<file path="src/rtl/button_reader_pkg.sv">
// Shared constants and types for the button reader.
// Holds default sizes, debounce counter width and the event FSM states.
package button_reader_pkg;

  localparam int N_BTN_DEF    = 8;
  localparam int DEBOUNCE_DEF = 250000;

  function automatic int cnt_width(input int d);
    return (d > 1) ? $clog2(d) : 1;
  endfunction

  localparam int CNT_W = cnt_width(DEBOUNCE_DEF);

  typedef enum logic {
    IDLE,
    PENDING
  } evt_state_t;

endpackage

</file>
<file path="src/rtl/button_reader_btn_debounce.sv">
// Single-bit debouncer: 2-flop sync, invert, stable-count, edge strobes.
// Ports: clock, rst_n, sw_raw (active-low raw) -> state, press_pulse, release_pulse.
module btn_debounce
  import button_reader_pkg::*;
#(
  parameter int DEBOUNCE_CYCLES = DEBOUNCE_DEF
) (
  input  logic clock,
  input  logic rst_n,
  input  logic sw_raw,
  output logic state,
  output logic press_pulse,
  output logic release_pulse
);

  localparam int CW = cnt_width(DEBOUNCE_CYCLES);
  localparam logic [CW-1:0] CNT_LAST = CW'(DEBOUNCE_CYCLES - 1);

  logic          sync1;
  logic          sync2;
  logic          level;
  logic [CW-1:0] cnt;

  // Synchronizer idles at the released level so reset never looks like a press.
  always_ff @(posedge clock) begin
    if (!rst_n) begin
      sync1 <= 1'b1;
      sync2 <= 1'b1;
    end else begin
      sync1 <= sw_raw;
      sync2 <= sync1;
    end
  end

  assign level = ~sync2;

  always_ff @(posedge clock) begin
    if (!rst_n) begin
      cnt           <= '0;
      state         <= 1'b0;
      press_pulse   <= 1'b0;
      release_pulse <= 1'b0;
    end else begin
      press_pulse   <= 1'b0;
      release_pulse <= 1'b0;
      if (level == state) begin
        cnt <= '0;
      end else if (cnt == CNT_LAST) begin
        cnt           <= '0;
        state         <= ~state;
        press_pulse   <= ~state;
        release_pulse <= state;
      end else begin
        cnt <= cnt + 1'b1;
      end
    end
  end

endmodule

</file>
<file path="src/rtl/button_reader.sv">
// Debounced button reader with press/release strobes and a press-event handshake.
// Ports: clock, MSS_RESET_N, SW -> state, press_pulse, release_pulse,
//        evt_valid/evt_data/evt_ready, evt_overflow, press_count (BTN_READER_COUNT_EN).
module button_reader
  import button_reader_pkg::*;
#(
  parameter int N_BTN           = N_BTN_DEF,
  parameter int DEBOUNCE_CYCLES = DEBOUNCE_DEF
) (
  input  logic             clock,
  input  logic             MSS_RESET_N,
  input  logic [N_BTN-1:0] SW,
  output logic [N_BTN-1:0] state,
  output logic [N_BTN-1:0] press_pulse,
  output logic [N_BTN-1:0] release_pulse,
  output logic             evt_valid,
  output logic [N_BTN-1:0] evt_data,
  input  logic             evt_ready,
`ifdef BTN_READER_COUNT_EN
  output logic             evt_overflow,
  output logic [7:0]       press_count
`else
  output logic             evt_overflow
`endif
);

  for (genvar i = 0; i < N_BTN; i++) begin : g_btn
    btn_debounce #(
      .DEBOUNCE_CYCLES(DEBOUNCE_CYCLES)
    ) u_db (
      .clock        (clock),
      .rst_n        (MSS_RESET_N),
      .sw_raw       (SW[i]),
      .state        (state[i]),
      .press_pulse  (press_pulse[i]),
      .release_pulse(release_pulse[i])
    );
  end

  evt_state_t st;
  logic       any_press;

  assign any_press = |press_pulse;
  assign evt_valid = (st == PENDING);

  always_ff @(posedge clock) begin
    if (!MSS_RESET_N) begin
      st           <= IDLE;
      evt_data     <= '0;
      evt_overflow <= 1'b0;
    end else begin
      unique case (st)
        IDLE: begin
          if (any_press) begin
            evt_data <= press_pulse;
            st       <= PENDING;
          end
        end
        PENDING: begin
          if (evt_ready) begin
            if (any_press) evt_data <= press_pulse;
            else           st       <= IDLE;
          end else if (any_press) begin
            // Consumer is late: fold new presses in and flag the loss.
            evt_data     <= evt_data | press_pulse;
            evt_overflow <= 1'b1;
          end
        end
        default: st <= IDLE;
      endcase
    end
  end

`ifdef BTN_READER_COUNT_EN
  logic [7:0] pop;

  always_comb begin
    pop = '0;
    for (int i = 0; i < N_BTN; i++) pop = pop + 8'(press_pulse[i]);
  end

  always_ff @(posedge clock) begin
    if (!MSS_RESET_N) press_count <= '0;
    else              press_count <= press_count + pop;
  end
`endif

endmodule

</file>
<file path="config.mk">
export PLATFORM = ihp-sg13g2
export DESIGN_NAME = button_reader
export DESIGN_NICKNAME = d
export VERILOG_FILES = /design/src/rtl/button_reader_pkg.sv /design/src/rtl/button_reader_btn_debounce.sv /design/src/rtl/button_reader.sv
export SDC_FILE = /design/constraint.sdc
export NUM_CORES = 1
export LEC_CHECK = 0
export ABC_AREA = 1
export BUFFER_PORTS_ARGS = -buffer_cell sg13g2_buf_1
export CAP_MARGIN = 10
export CORE_ASPECT_RATIO = 1.1
export CORE_MARGIN = 20
export CORE_UTILIZATION = 35
export CTS_CLUSTER_DIAMETER = 150
export DETAILED_ROUTE_END_ITERATION = 7
export GPL_ROUTABILITY_DRIVEN = 0
export GPL_TIMING_DRIVEN = 0
export PLACE_DENSITY = 0.63
export SLEW_MARGIN = 5
export SYNTH_ARGS = -nofsm -noshare
export SYNTH_HDL_FRONTEND = slang
export SYNTH_SLANG_ARGS = --single-unit
</file>
<file path="constraint.sdc">
create_clock -name clock -period 2.6 [get_ports clock]
set_clock_uncertainty 0.1 [all_clocks]
set_input_delay 0.39 -clock clock [delete_from_list [all_inputs] [get_ports clock]]
set_output_delay 0.39 -clock clock [all_outputs]
set_load 0.01 [all_outputs]
</file>
## After elaboration in Yosys (flattened, before gate mapping)

Cells that the tools add are included.

- Logic and storage cells: 145
- Bits in registers: 194
- Output and inout bits: 34
- Input bits: 11

- Equality and inequality tests: 17
- Reduce and logical (&&, ||, !) cells: 26
- Add/subtract/negate cells: 8
- Mux-type cells: 7
- Bitwise gates (word level): 36

Operator list:

| cell | number |
|---|---|
| adder 18 x 1 -> 18 bit, second input constant | 8 |
| == test 18 bit, second input constant | 8 |
| OR reduction 3 bit | 16 |
| NOT 1 bit | 35 |
| two-way mux 8 bit | 3 |
| one-hot mux 8 bit (2 select lines) | 1 |
| AND reduction 2 bit | 8 |
| == test 1 bit | 8 |
| bitwise OR 8 bit | 1 |
| OR reduction 8 bit | 1 |
| inequality test 3 x 2 -> 1 bit, second input constant | 1 |
| AND reduction 3 bit | 1 |
| two-way mux 1 bit | 2 |
| one-hot mux 1 bit (2 select lines) | 1 |

## Logic depth before layout (Yosys ltp)

Gate-level depths: netlist (run 1).

- Word-level depth: 4
- Mapped depth: 15

## Modules after synthesis

Synthesis (run 1) repeated with hierarchy kept, for this count alone.

- Cell total of the unflattened synthesis: 939
- Area, all modules: 15,932.2 µm²

Modules (own cells, without submodules):

| module | times used | sequential area each (µm²) | area an instance (µm²) | cells each |
|---|---|---|---|---|
| btn_debounce at g_btn[0].u_db ... | 7 | 1,126.7 | 1,881.5 | 110 |
| btn_debounce at g_btn[7].u_db | 1 | 1,126.7 | 1,863.4 | 112 |
| button_reader | 1 | 489.9 | 898.1 | 57 |

## Worst setup path before layout (run 1)

No wires, ideal clock.

- Path type: flip-flop to flip-flop
- Start point: register g_btn[5].u_db.cnt[2]
- End point: register g_btn[5].u_db.cnt[16]
- Period minus slack after synthesis: 1,547 ps
- Setup time: 118 ps
- Slack: 1,053 ps
- Path buffers: 0
- Stages on the path, launching flop included: 11
- Data required time: 2,382 ps
- Arrival time: 1,329 ps
- Cell sequence: dfrbpq_1 inv_8 nor3_2 nand4_1 nor3_2 nand4_1 nor3_2 nand3_1 nand2_1 nand2b_2 nor2_2

- Longest elaborated chain between the ends: 2
- Elaborated cells between the ends (all ways): 3
- Classes of those cells: 1 x add/sub; 1 x eq/ne; 1 x reduce/logical

RTL lines:

| item | RTL line | text |
|---|---|---|
| start, declared | button_reader_btn_debounce.sv:22 | `logic [CW-1:0] cnt;` |
| start signal, assigned | button_reader_btn_debounce.sv:54 | `cnt <= cnt + 1'b1;` |
| parallel branches: the longest is 2 deep, another holds adder 18 x 1 -> 18 bit | - |  |

Parallel ways; which one is timed is not known.
A chain may end at the register's enable or synchronous reset.

## Worst setup path in the final report (run 1)

- Start point: register g_btn[1].u_db.cnt[0]
- End point: register g_btn[1].u_db.cnt[15]

- Longest elaborated chain between the ends: 2
- Elaborated cells between the ends (all ways): 3
- Classes of those cells: 1 x add/sub; 1 x eq/ne; 1 x reduce/logical

RTL lines:

| item | RTL line |
|---|---|
| start, declared | button_reader_btn_debounce.sv:22 |
| start signal, assigned | button_reader_btn_debounce.sv:54 |
| parallel branches: the longest is 2 deep, another holds adder 18 x 1 -> 18 bit | - |

Parallel ways; which one is timed is not known.

==> results.yml, run 1 <==
floorplanning:
  chipHeight_um: 264
  fp.dieW_um: 243
  rows: 58
  taps: 0
  die-area_um2: 64200
  initial_utilization_pct: 35.8
  pin_count: 45
  core-area_um2: 44500
sta:
  setup_viol: 0
  drv_fanout: 1
  grt_setup_unrepaired: "false"
  hold_viol: 0
  relSlewSlack_pct: 88.7
  min_period_over_period_pct: 70.4
  tns_ps: 0
  slew_violations: 0
  whs_ps: 68.5
  worst_pin_slew_ps: 283
  fmax_mhz: 546
  post-route-min-period_ps: 1830
  layout_setup_ws_ps: 769
clock_tree:
  cts_tree: "built"
  clk_pin_slew_ps: 30
  htree_num_levels: 5
  clock_sinks: 194
  cts_buffer_depth: 3
  clock-root-buffer: "buf_8"
  postCtsHoldBufs: 0
  clock_latency_ps: 380
  cts_resized: 0
  numCtsBuffers: 49
  post-cts-setup-buffer-count: 0
global_routing:
  antenna_found_initial: 0
  grt_use_total_pct: 5.03
  grt_overflow: 0
  grt_pass1_wl_um: 38300
  grt_max_degree: 17
  grt_pass1_vias: 6450
worst_setup_path:
  r2r_start: "g_btn[1].u_db.cnt[0]$_SDFF_PP0_"
  reg2reg_slack_ps: 770
  cpPeakStageDelay_ps: 230
  critical_path_buf_inv_count: 1
  r2r_end: "g_btn[1].u_db.cnt[15]$_SDFF_PP0_"
  cp-end-kind: "flop"
  critPathLaunchType: "flop"
  path_cells: "nand2_2 > nor3_2 > nand4_1 > nor3_2 > nand4_1 > nor3_2 > nand2_1 > inv_1 > nor2_1 > nor3_1"
  critPathMostFrequentCell: "nor3_2"
  reg2regPathDepth: 10
  worstSetupEndpoint: "g_btn[1].u_db.cnt[15]$_SDFF_PP0_"
  startpoint: "g_btn[1].u_db.cnt[0]$_SDFF_PP0_"
  critPathMaxFanout: 6
  critPathKind: "reg2reg"
  cp.depth: 10
  arrival_ps: 1960
  critPathTopFamily: "simple AND/OR/NAND/NOR gates"
  crit_path_top_delay_cell: "nand4_1"
  cp.required_ps: 2730
detailed_routing:
  final_antenna_net_count: 0
  wl_per_cell_um: 18.1
  drc: 0
  drt_iter0_markers: 243
  wl_um: 23300
  via_count: 6411
  first_pass_iters: 4
  vias_per_cell: 4.98
yosys:
  syn_inst: 982
  synth-seq-cells: 194
  synth.distinct_cells: 28
  yosysWarningCount: 1
  syn_area_um2: 15900
  ys_seq_area_share_pct: 59.6
  syn_avg_cell_area_um2: 16.2
placed_design:
  io_buffers: 43
  dp_slack_ps: 388
  dp_hpwl_um: 17900
  place_area_um2: 17800
final_layout:
  drive_above_1_share_pct: 7.14
  regArea_um2: 9500
  stdcell_area_um2: 19300
  multi_input_area_um2: 5270
  nFillCells: 2735
  finalNetCount: 1299
  num_antenna_cells: 0
  areaGrowthSynthToFinish_pct: 21.1
hold_path:
  hold_class: "in2reg"
flow_run:
  max_cap_viol_count: 0
pwr:
  cellPowerDensity_nw_per_um2: 354
  p_leak_nw: 1650
  vdd_ir_drop_max_mv: 4.67
outcome:
  violations: "fanout limit"
  outcome: "finished with violations"
==> stage by stage <==
step                      power [mW]  util (%)  std cells
after floorplan                 4.13         -       1175
after global placement          4.14      39.7       1218
after detailed placement        4.15      40.0       1237
after CTS                       6.89      43.4       1288
after global routing            7.03      43.4       1288
final                           6.83      43.4       1288
==> cells in the mapped netlist <==
cell type | count | area (µm²)
dfrbpq_1 | 194 | 9500
nor2_1 | 179 | 1300
inv_1 | 150 | 816
nor3_1 | 133 | 1210
nand2_1 | 79 | 573
buf_1 | 44 | 319
a21oi_1 | 30 | 272
nand4_1 | 30 | 327
nor3_2 | 24 | 392
nand2b_1 | 23 | 209
nand3_1 | 16 | 145
nor4_1 | 15 | 163
nor2b_1 | 13 | 118
nand2_2 | 12 | 131
and2_1 | 6 | 54.4
nand3b_1 | 6 | 76.2
or2_1 | 6 | 54.4
xnor2_1 | 6 | 87.1
xor2_1 | 4 | 58.1
nor2_2 | 3 | 32.7
o21ai_1 | 2 | 18.1
a21o_1 | 1 | 12.7
and3_1 | 1 | 12.7
inv_2 | 1 | 7.26
inv_8 | 1 | 18.1
nand2b_2 | 1 | 14.5
nor2b_2 | 1 | 12.7
tiehi | 1 | 7.26
==> per-layer routing <==
layer | vias up | global-route usage, % | routed length, µm
Metal3 | 65 | 7.35 | 9240
Metal1 | 3700 | - | -
Metal5 | - | 0 | 7
Metal2 | 2644 | 13.2 | 13700
Metal4 | 2 | 0.149 | 386
==> cells by family (layout without fill, tap and decap cells) <==
family / Yosys count / count (layout) / synth area share [%]
buffers and inverters: 196 / 309 / 7.28
xor gates and xnor gates: 10 / 10 / 0.911
DFF: 194 / 194 / 59.6
other: 1 / 194 / 0.0455
AOI/OAI and AO/OA: 33 / 33 / 1.90
and+or+nand+nor: 548 / 548 / 30.2
==> how the worst min path moves through the flow <==
stage	from	end	slack (ps)	depth (start not counted)
2_1_floorplan	g_btn[0].u_db.sync1$_SDFF_PN1_	g_btn[0].u_db.sync2$_SDFF_PN1_	150	1
3_3_place_gp	g_btn[4].u_db.sync1$_SDFF_PN1_	g_btn[4].u_db.sync2$_SDFF_PN1_	160	1
3_5_place_dp	g_btn[4].u_db.sync1$_SDFF_PN1_	g_btn[4].u_db.sync2$_SDFF_PN1_	160	1
4_1_cts	SW[4]	g_btn[4].u_db.sync1$_SDFF_PN1_	40	2
5_1_grt	SW[4]	g_btn[4].u_db.sync1$_SDFF_PN1_	40	2
6_report	SW[2]	g_btn[2].u_db.sync1$_SDFF_PN1_	70	2
==> power by group <==
| part | internal, mW | switching, mW |
|---|---|---|
| Combinational | 0.0167 | 0.0601 |
| Sequential | 4.03 | 0.00510 |
| Clock | 1.83 | 0.888 |
==> layout by cell type (no fill, tap or decap), drive strengths merged <==
| cell | count |
|---|---|
| a21o | 1 |
| a21oi | 30 |
| and2 | 6 |
| and3 | 1 |
| buf | 155 |
| dfrbpq | 194 |
| inv | 154 |
| nand2 | 91 |
| nand2b | 24 |
| nand3 | 16 |
| nand3b | 6 |
| nand4 | 30 |
| nor2 | 182 |
| nor2b | 14 |
| nor3 | 157 |
| nor4 | 15 |
| o21ai | 2 |
| or2 | 6 |
| tiehi | 194 |
| xnor2 | 6 |
| xor2 | 4 |
==> registers in the layout, indices dropped and copies added (netlist names) <==
signal	count
g_btn.u_db.press_pulse	8
evt_data	8
evt_overflow	1
g_btn.u_db.sync1	8
g_btn.u_db.state	8
g_btn.u_db.sync2	8
evt_valid	1
g_btn.u_db.release_pulse	8
g_btn.u_db.cnt	144
==> area by class of cell <==
class                           instances  share of cell area (%)
Clock inverter                          2                  0.0564
Inverter                              152                    4.36
Multi-Input combinational cell        591                    27.3
Buffer                                 44                    1.65
Sequential cell                       194                    49.2
Tie cell                              194                    7.29
Timing Repair Buffer                   62                    2.33
Clock buffer                           49                    7.79
Note: power is estimated with default switching activity, not from simulation.
==> run 2: changes to the inputs <==
--- a/config.mk
+++ b/config.mk
@@ -5,7 +5,7 @@
 export SDC_FILE = /design/constraint.sdc
 export NUM_CORES = 1
 export LEC_CHECK = 0
-export ABC_AREA = 1
+export ABC_AREA = 0
 export BUFFER_PORTS_ARGS = -buffer_cell sg13g2_buf_1
 export CAP_MARGIN = 10
 export CORE_ASPECT_RATIO = 1.1
@@ -15,7 +15,7 @@
 export DETAILED_ROUTE_END_ITERATION = 7
 export GPL_ROUTABILITY_DRIVEN = 0
 export GPL_TIMING_DRIVEN = 0
-export PLACE_DENSITY = 0.63
+export PLACE_DENSITY = 0.62
 export SLEW_MARGIN = 5
 export SYNTH_ARGS = -nofsm -noshare
 export SYNTH_HDL_FRONTEND = slang
==> constraint.sdc (replaced) <==
create_clock -name clock -period 1.9 [get_ports clock]
set_clock_uncertainty 0.1 [all_clocks]
set_input_delay 0.285 -clock clock [delete_from_list [all_inputs] [get_ports clock]]
set_output_delay 0.285 -clock clock [all_outputs]
set_load 0.01 [all_outputs]
==> results.yml, run 2 <==
outcome:
  outcome: "finished with violations"
  violations: "fanout limit"
worst_setup_path:
  critical_path_buf_inv_count: 6
  cpPeakStageDelay_ps: 180
  r2r_end: "g_btn[6].u_db.cnt[6]$_SDFF_PP0_"
  cp.required_ps: 2040
  arrival_ps: 1760
  cp-end-kind: "flop"
  cp.depth: 9
  critPathLaunchType: "flop"
  reg2regPathDepth: 9
  path_cells: "buf_8 > nand4_1 > buf_4 > buf_1 > nor4_2 > buf_4 > buf_8 > buf_1 > nor3_1"
  crit_path_top_delay_cell: "dfrbpq_1"
  critPathMaxFanout: 8
  r2r_start: "g_btn[6].u_db.cnt[0]$_SDFF_PP0_"
  startpoint: "g_btn[6].u_db.cnt[0]$_SDFF_PP0_"
  worstSetupEndpoint: "g_btn[6].u_db.cnt[6]$_SDFF_PP0_"
  reg2reg_slack_ps: 290
  critPathKind: "reg2reg"
  critPathTopFamily: "buffers and inverters"
global_routing:
  grt_max_degree: 17
  grt_pass1_vias: 7472
  antenna_found_initial: 0
  grt_pass1_wl_um: 46500
  grt_overflow: 0
  grt_use_total_pct: 5.45
clock_tree:
  post-cts-setup-buffer-count: 0
  cts_buffer_depth: 3
  cts_tree: "built"
  clock_latency_ps: 370
  htree_num_levels: 5
  clock-root-buffer: "buf_8"
  clock_sinks: 194
  cts_resized: 0
  numCtsBuffers: 49
  clk_pin_slew_ps: 30
final_layout:
  areaGrowthSynthToFinish_pct: 20.1
  layout_common_cells: "dfrbpq_1, tiehi, buf_1"
  largest_reg_flops: 144
  final_core_util_pct: 42.8
  drive_above_1_share_pct: 8.65
  num_antenna_cells: 0
  regMostFlops: "g_btn.u_db.cnt"
  stdcell_area_um2: 21700
  nFillCells: 3088
  finalNetCount: 1340
pwr:
  vdd_ir_drop_max_mv: 8.24
  cellPowerDensity_nw_per_um2: 435
  p_leak_nw: 1900
detailed_routing:
  wl_per_cell_um: 21.6
  wl_metal4_um: 435
  drc: 0
  final_antenna_net_count: 0
  drt_iter0_markers: 349
  via_count: 7256
  wl_metal3_um: 11800
  vias_per_cell: 5.46
  first_pass_iters: 4
  wl_um: 28700
  drt-metal2-wl_um: 16500
floorplanning:
  chipHeight_um: 278
  pin_count: 45
  initial_utilization_pct: 35.6
  rows: 62
  taps: 0
  fp.dieW_um: 256
  core-area_um2: 50600
  die-area_um2: 71300
yosys:
  syn_area_um2: 18000
  syn_avg_cell_area_um2: 18.1
  synth.area.top_cells: "dfrbpq_1, xnor2_1, nor3_1"
  synth-seq-cells: 194
  yosys-top-cells-count: "dfrbpq_1, nor3_1, xnor2_1"
  yosysMostFrequentCell: "dfrbpq_1"
  ys_seq_area_share_pct: 52.7
  synth.distinct_cells: 29
  yosysTopAreaCellShare_pct: 52.7
  yosysTopAreaCell: "dfrbpq_1"
  syn_inst: 995
  ys.flop_type: "dfrbpq_1"
  yosysWarningCount: 1
sta:
  worst_pin_slew_ps: 273
  min_period_over_period_pct: 84.8
  grt_setup_unrepaired: "false"
  tns_ps: 0
  fmax_mhz: 620
  relSlewSlack_pct: 89.1
  slew_violations: 0
  post-route-min-period_ps: 1610
  setup_viol: 0
  layout_setup_ws_ps: 288
  hold_viol: 0
  drv_fanout: 1
hold_path:
  whs_path_depth: 2
  hold_class: "in2reg"
placed_design:
  place_area_um2: 20000
  io_buffers: 44
  dp_hpwl_um: 21300
  dp_slack_ps: 8.53
flow_run:
  max_cap_viol_count: 0
==> run 2: how the worst min path moves through the flow <==
stage | startpoint | end | slack, ps
after global placement | g_btn[3].u_db.sync1$_SDFF_PN1_ | g_btn[3].u_db.sync2$_SDFF_PN1_ | 150
after global routing | SW[7] | g_btn[7].u_db.sync1$_SDFF_PN1_ | 6
final | SW[5] | g_btn[5].u_db.sync1$_SDFF_PN1_ | 20
after CTS | SW[5] | g_btn[5].u_db.sync1$_SDFF_PN1_ | 0.6
after floorplan | g_btn[0].u_db.sync1$_SDFF_PN1_ | g_btn[0].u_db.sync2$_SDFF_PN1_ | 150
after detailed placement | g_btn[6].u_db.sync1$_SDFF_PN1_ | g_btn[6].u_db.sync2$_SDFF_PN1_ | 160
==> run 2: final cells by class <==
class	count	area, µm²	share of cell area, %
flip-flops and latches	194	9500	43.9
multi-input cells	649	7160	33.0
clock buffers	49	1500	6.95
tie cells	194	1410	6.50
plain buffers	114	1160	5.36
repair buffers	90	708	3.27
inverters	37	201	0.930
clock inverters	2	10.9	0.0503
==> run 2: kinds of logic (layout without fill, tap and decap cells) <==
logic type	count (synthesis)	after routing	share of synthesized area, %
muxes	18	18	1.81
other	1	194	0.0403
xor gates and xnor gates	119	119	9.58
buffers and inverters	151	292	7.56
and+or+nand+nor	482	482	26.7
DFF	194	194	52.7
AOI/OAI and AO/OA	30	30	1.58
==> run 2: report_power, final <==
| part | internal (mW) | total [mW] | switching, mW |
|---|---|---|---|
| combinational | 0.0428 | 0.134 | 0.0910 |
| clock | 2.50 | 3.76 | 1.25 |
| sequential | 5.52 | 5.52 | 0.00554 |
| total | 8.06 | 9.41 | 1.35 |
==> run 2: stage by stage <==
| stage | power, mW | std cells | hold slack (ps) |
|---|---|---|---|
| 6_report | 9.41 | 1329 | 18.3 |
| 5_1_grt | 9.69 | 1329 | 5.79 |
| 4_1_cts | 9.49 | 1329 | 0.648 |
| 3_5_place_dp | 5.70 | 1272 | 155 |
| 3_3_place_gp | 5.69 | 1232 | 155 |
| 2_1_floorplan | 5.66 | 1188 | 153 |
==> run 2: routing by layer <==
| metal | GRT usage [%] | part of all wire (%) | vias up |
|---|---|---|---|
| Metal1 | - | - | 4034 |
| Metal2 | 14.2 | 57 | 3149 |
| Metal3 | 8.21 | 41 | 73 |
| Metal4 | 0.0428 | 1.5 | 0 |
| Metal5 | 0 | 0 | - |
==> run 2: timing repair <==
item,CTS,global route
endpoints found under the setup margin,0,0
hold buffers,6,0
hold endpoints to repair,6,0
==> run 2: worst register-to-register path, delay by kind of cell, from the launching register on <==
family        cells  stage delay, ps
buf+inv           6             780
simple gates      3             440
flops             1             180
==> run 3: changes to the inputs <==
--- a/config.mk
+++ b/config.mk
@@ -15,7 +15,7 @@
 export DETAILED_ROUTE_END_ITERATION = 7
 export GPL_ROUTABILITY_DRIVEN = 0
 export GPL_TIMING_DRIVEN = 0
-export PLACE_DENSITY = 0.62
+export PLACE_DENSITY = 0.64
 export SLEW_MARGIN = 5
 export SYNTH_ARGS = -nofsm -noshare
 export SYNTH_HDL_FRONTEND = slang
==> constraint.sdc (replaced) <==
create_clock -name clock -period 1.4 [get_ports clock]
set_clock_uncertainty 0.1 [all_clocks]
set_input_delay 0.21 -clock clock [delete_from_list [all_inputs] [get_ports clock]]
set_output_delay 0.21 -clock clock [all_outputs]
set_load 0.01 [all_outputs]
==> results.yml, run 3 (same netlist as run 2, synthesis figures left out) <==
sta:
  relSlewSlack_pct: 89.3
  setup_viol: 0
  whs_ps: 38.7
  post-route-min-period_ps: 1350
  slew_violations: 0
  fmax_mhz: 741
  hold_viol: 0
  min_period_over_period_pct: 96.4
  worst_pin_slew_ps: 267
  drv_fanout: 1
floorplanning:
  fp.dieW_um: 256
  rows: 62
  chipHeight_um: 278
  taps: 0
  pin_count: 45
  initial_utilization_pct: 35.6
  die-area_um2: 71300
  core-area_um2: 50600
detailed_routing:
  wl_metal3_um: 11500
  drc: 0
  final_antenna_net_count: 0
  drt-metal2-wl_um: 17100
  wl_metal4_um: 629
  drt_iter0_markers: 357
  wl_um: 29200
  vias_per_cell: 5.48
  wl_per_cell_um: 21.6
  via_count: 7425
  first_pass_iters: 4
placed_design:
  place_area_um2: 20000
  io_buffers: 44
  dp_hpwl_um: 21200
flow_run:
  max_cap_viol_count: 0
pwr:
  vdd_ir_drop_max_mv: 19.6
  cellPowerDensity_nw_per_um2: 577
  p_leak_nw: 1890
outcome:
  violations: "fanout limit"
  outcome: "finished with violations"
clock_tree:
  htree_num_levels: 5
  cts_buffer_depth: 3
  cts_tree: "built"
  clk_pin_slew_ps: 30
  numCtsBuffers: 49
  clock-root-buffer: "buf_8"
  clock_sinks: 194
  clock_latency_ps: 370
final_layout:
  finalNetCount: 1367
  nFillCells: 3049
  layout_common_cells: "tiehi, dfrbpq_1, buf_1"
  areaGrowthSynthToFinish_pct: 22.7
  num_antenna_cells: 0
  drive_above_1_share_pct: 11.2
  largest_reg_flops: 144
  layout_commonest_cell: "tiehi"
  regMostFlops: "g_btn.u_db.cnt"
  stdcell_area_um2: 22100
worst_setup_path:
  path_cells: "buf_8 > nand4_1 > buf_4 > buf_2 > nor4_2 > buf_2 > buf_4 > and3_1"
  cp.required_ps: 1540
  cp-end-kind: "flop"
  crit_path_top_delay_cell: "dfrbpq_1"
  critPathLaunchType: "flop"
  cpPeakStageDelay_ps: 190
  arrival_ps: 1490
  critPathMaxFanout: 8
  reg2reg_slack_ps: 50
  critPathKind: "reg2reg"
global_routing:
  grt_max_degree: 17
  grt_overflow: 0
  grt_pass1_vias: 7614
  grt_pass1_wl_um: 46900
  grt_use_total_pct: 5.45
  antenna_found_initial: 0
hold_path:
  hold_class: "in2reg"
[run 3: cell count changes in the layout (fill, tap and decap cells not counted), sizes merged]
| cell | previous run | this run |
|---|---|---|
| buf | 247 | 272 |
| dlygate4sd3 | 6 | 8 |
[run 3: power by group]
group	switching, mW	internal (mW)
Clock	1.69	3.39
Sequential	0.00763	7.49
Combinational	0.125	0.0615
Total	1.82	10.9
[run 3: path summary, 6_finish.rpt]
kind / startpoint / endpoint / cells after the start
hold reg to reg: g_btn[1].u_db.sync1$_SDFF_PN1_ / g_btn[1].u_db.sync2$_SDFF_PN1_ / 1
hold / removal: MSS_RESET_N / g_btn[7].u_db.cnt[4]$_SDFF_PP0_ / 4
setup reg to reg: g_btn[7].u_db.cnt[0]$_SDFF_PP0_ / g_btn[7].u_db.press_pulse$_SDFF_PP0_ / 8
setup / recovery: g_btn[7].u_db.cnt[0]$_SDFF_PP0_ / g_btn[7].u_db.press_pulse$_SDFF_PP0_ / 8
[run 3: metrics by stage]
| step | utilization [%] | worst slack (ps) | std cells | power (mW) | TNS, ps |
|---|---|---|---|---|---|
| global route | 43.7 | -25.3 | 1356 | 13.1 | -238 |
| finish | 43.7 | 51.0 | 1356 | 12.8 | 0 |
| floorplan | - | 180 | 1188 | 7.68 | 0 |
| CTS | 43.1 | 4.15 | 1341 | 12.9 | 0 |
| global placement | 39.0 | -164 | 1232 | 7.72 | -2260 |
| detailed placement | 39.6 | -456 | 1272 | 7.73 | -25840 |
[run 3: area by class of cell]
type / count / area [µm²] / share of cell area, %
Timing Repair Buffer: 118 / 1120 / 5.08
Sequential cell: 194 / 9510 / 43.0
Multi-Input combinational cell: 649 / 7200 / 32.5
Clock buffer: 49 / 1500 / 6.80
Tie cell: 194 / 1410 / 6.36
Clock inverter: 2 / 10.9 / 0.0492
Inverter: 37 / 201 / 0.910
Buffer: 113 / 1160 / 5.26
[run 3: worst max-delay path: cells and delay by family (launching register included)]
family                 cells  cell delay (ps)
and+or+nand+nor            3              390
buffers and inverters      5              540
DFF                        1              190
[run 3: repair_timing]
| item | in CTS | in global routing |
|---|---|---|
| setup endpoints to repair | 80 | 105 |
| pin swaps | 6 | 14 |
| endpoints found under the hold margin | 8 | 0 |
| gates resized for setup | 18 | 37 |
| hold buffers | 8 | 0 |
| setup buffers | 10 | 17 |
[run 3: metal layers]
| layer | part of all wire [%] | vias to the layer above | GRT usage (%) |
|---|---|---|---|
| Metal5 | 0 | - | 0 |
| Metal4 | 2.2 | 0 | 0 |
| Metal3 | 39 | 107 | 7.96 |
| Metal2 | 59 | 3222 | 14.6 |
| Metal1 | - | 4096 | - |
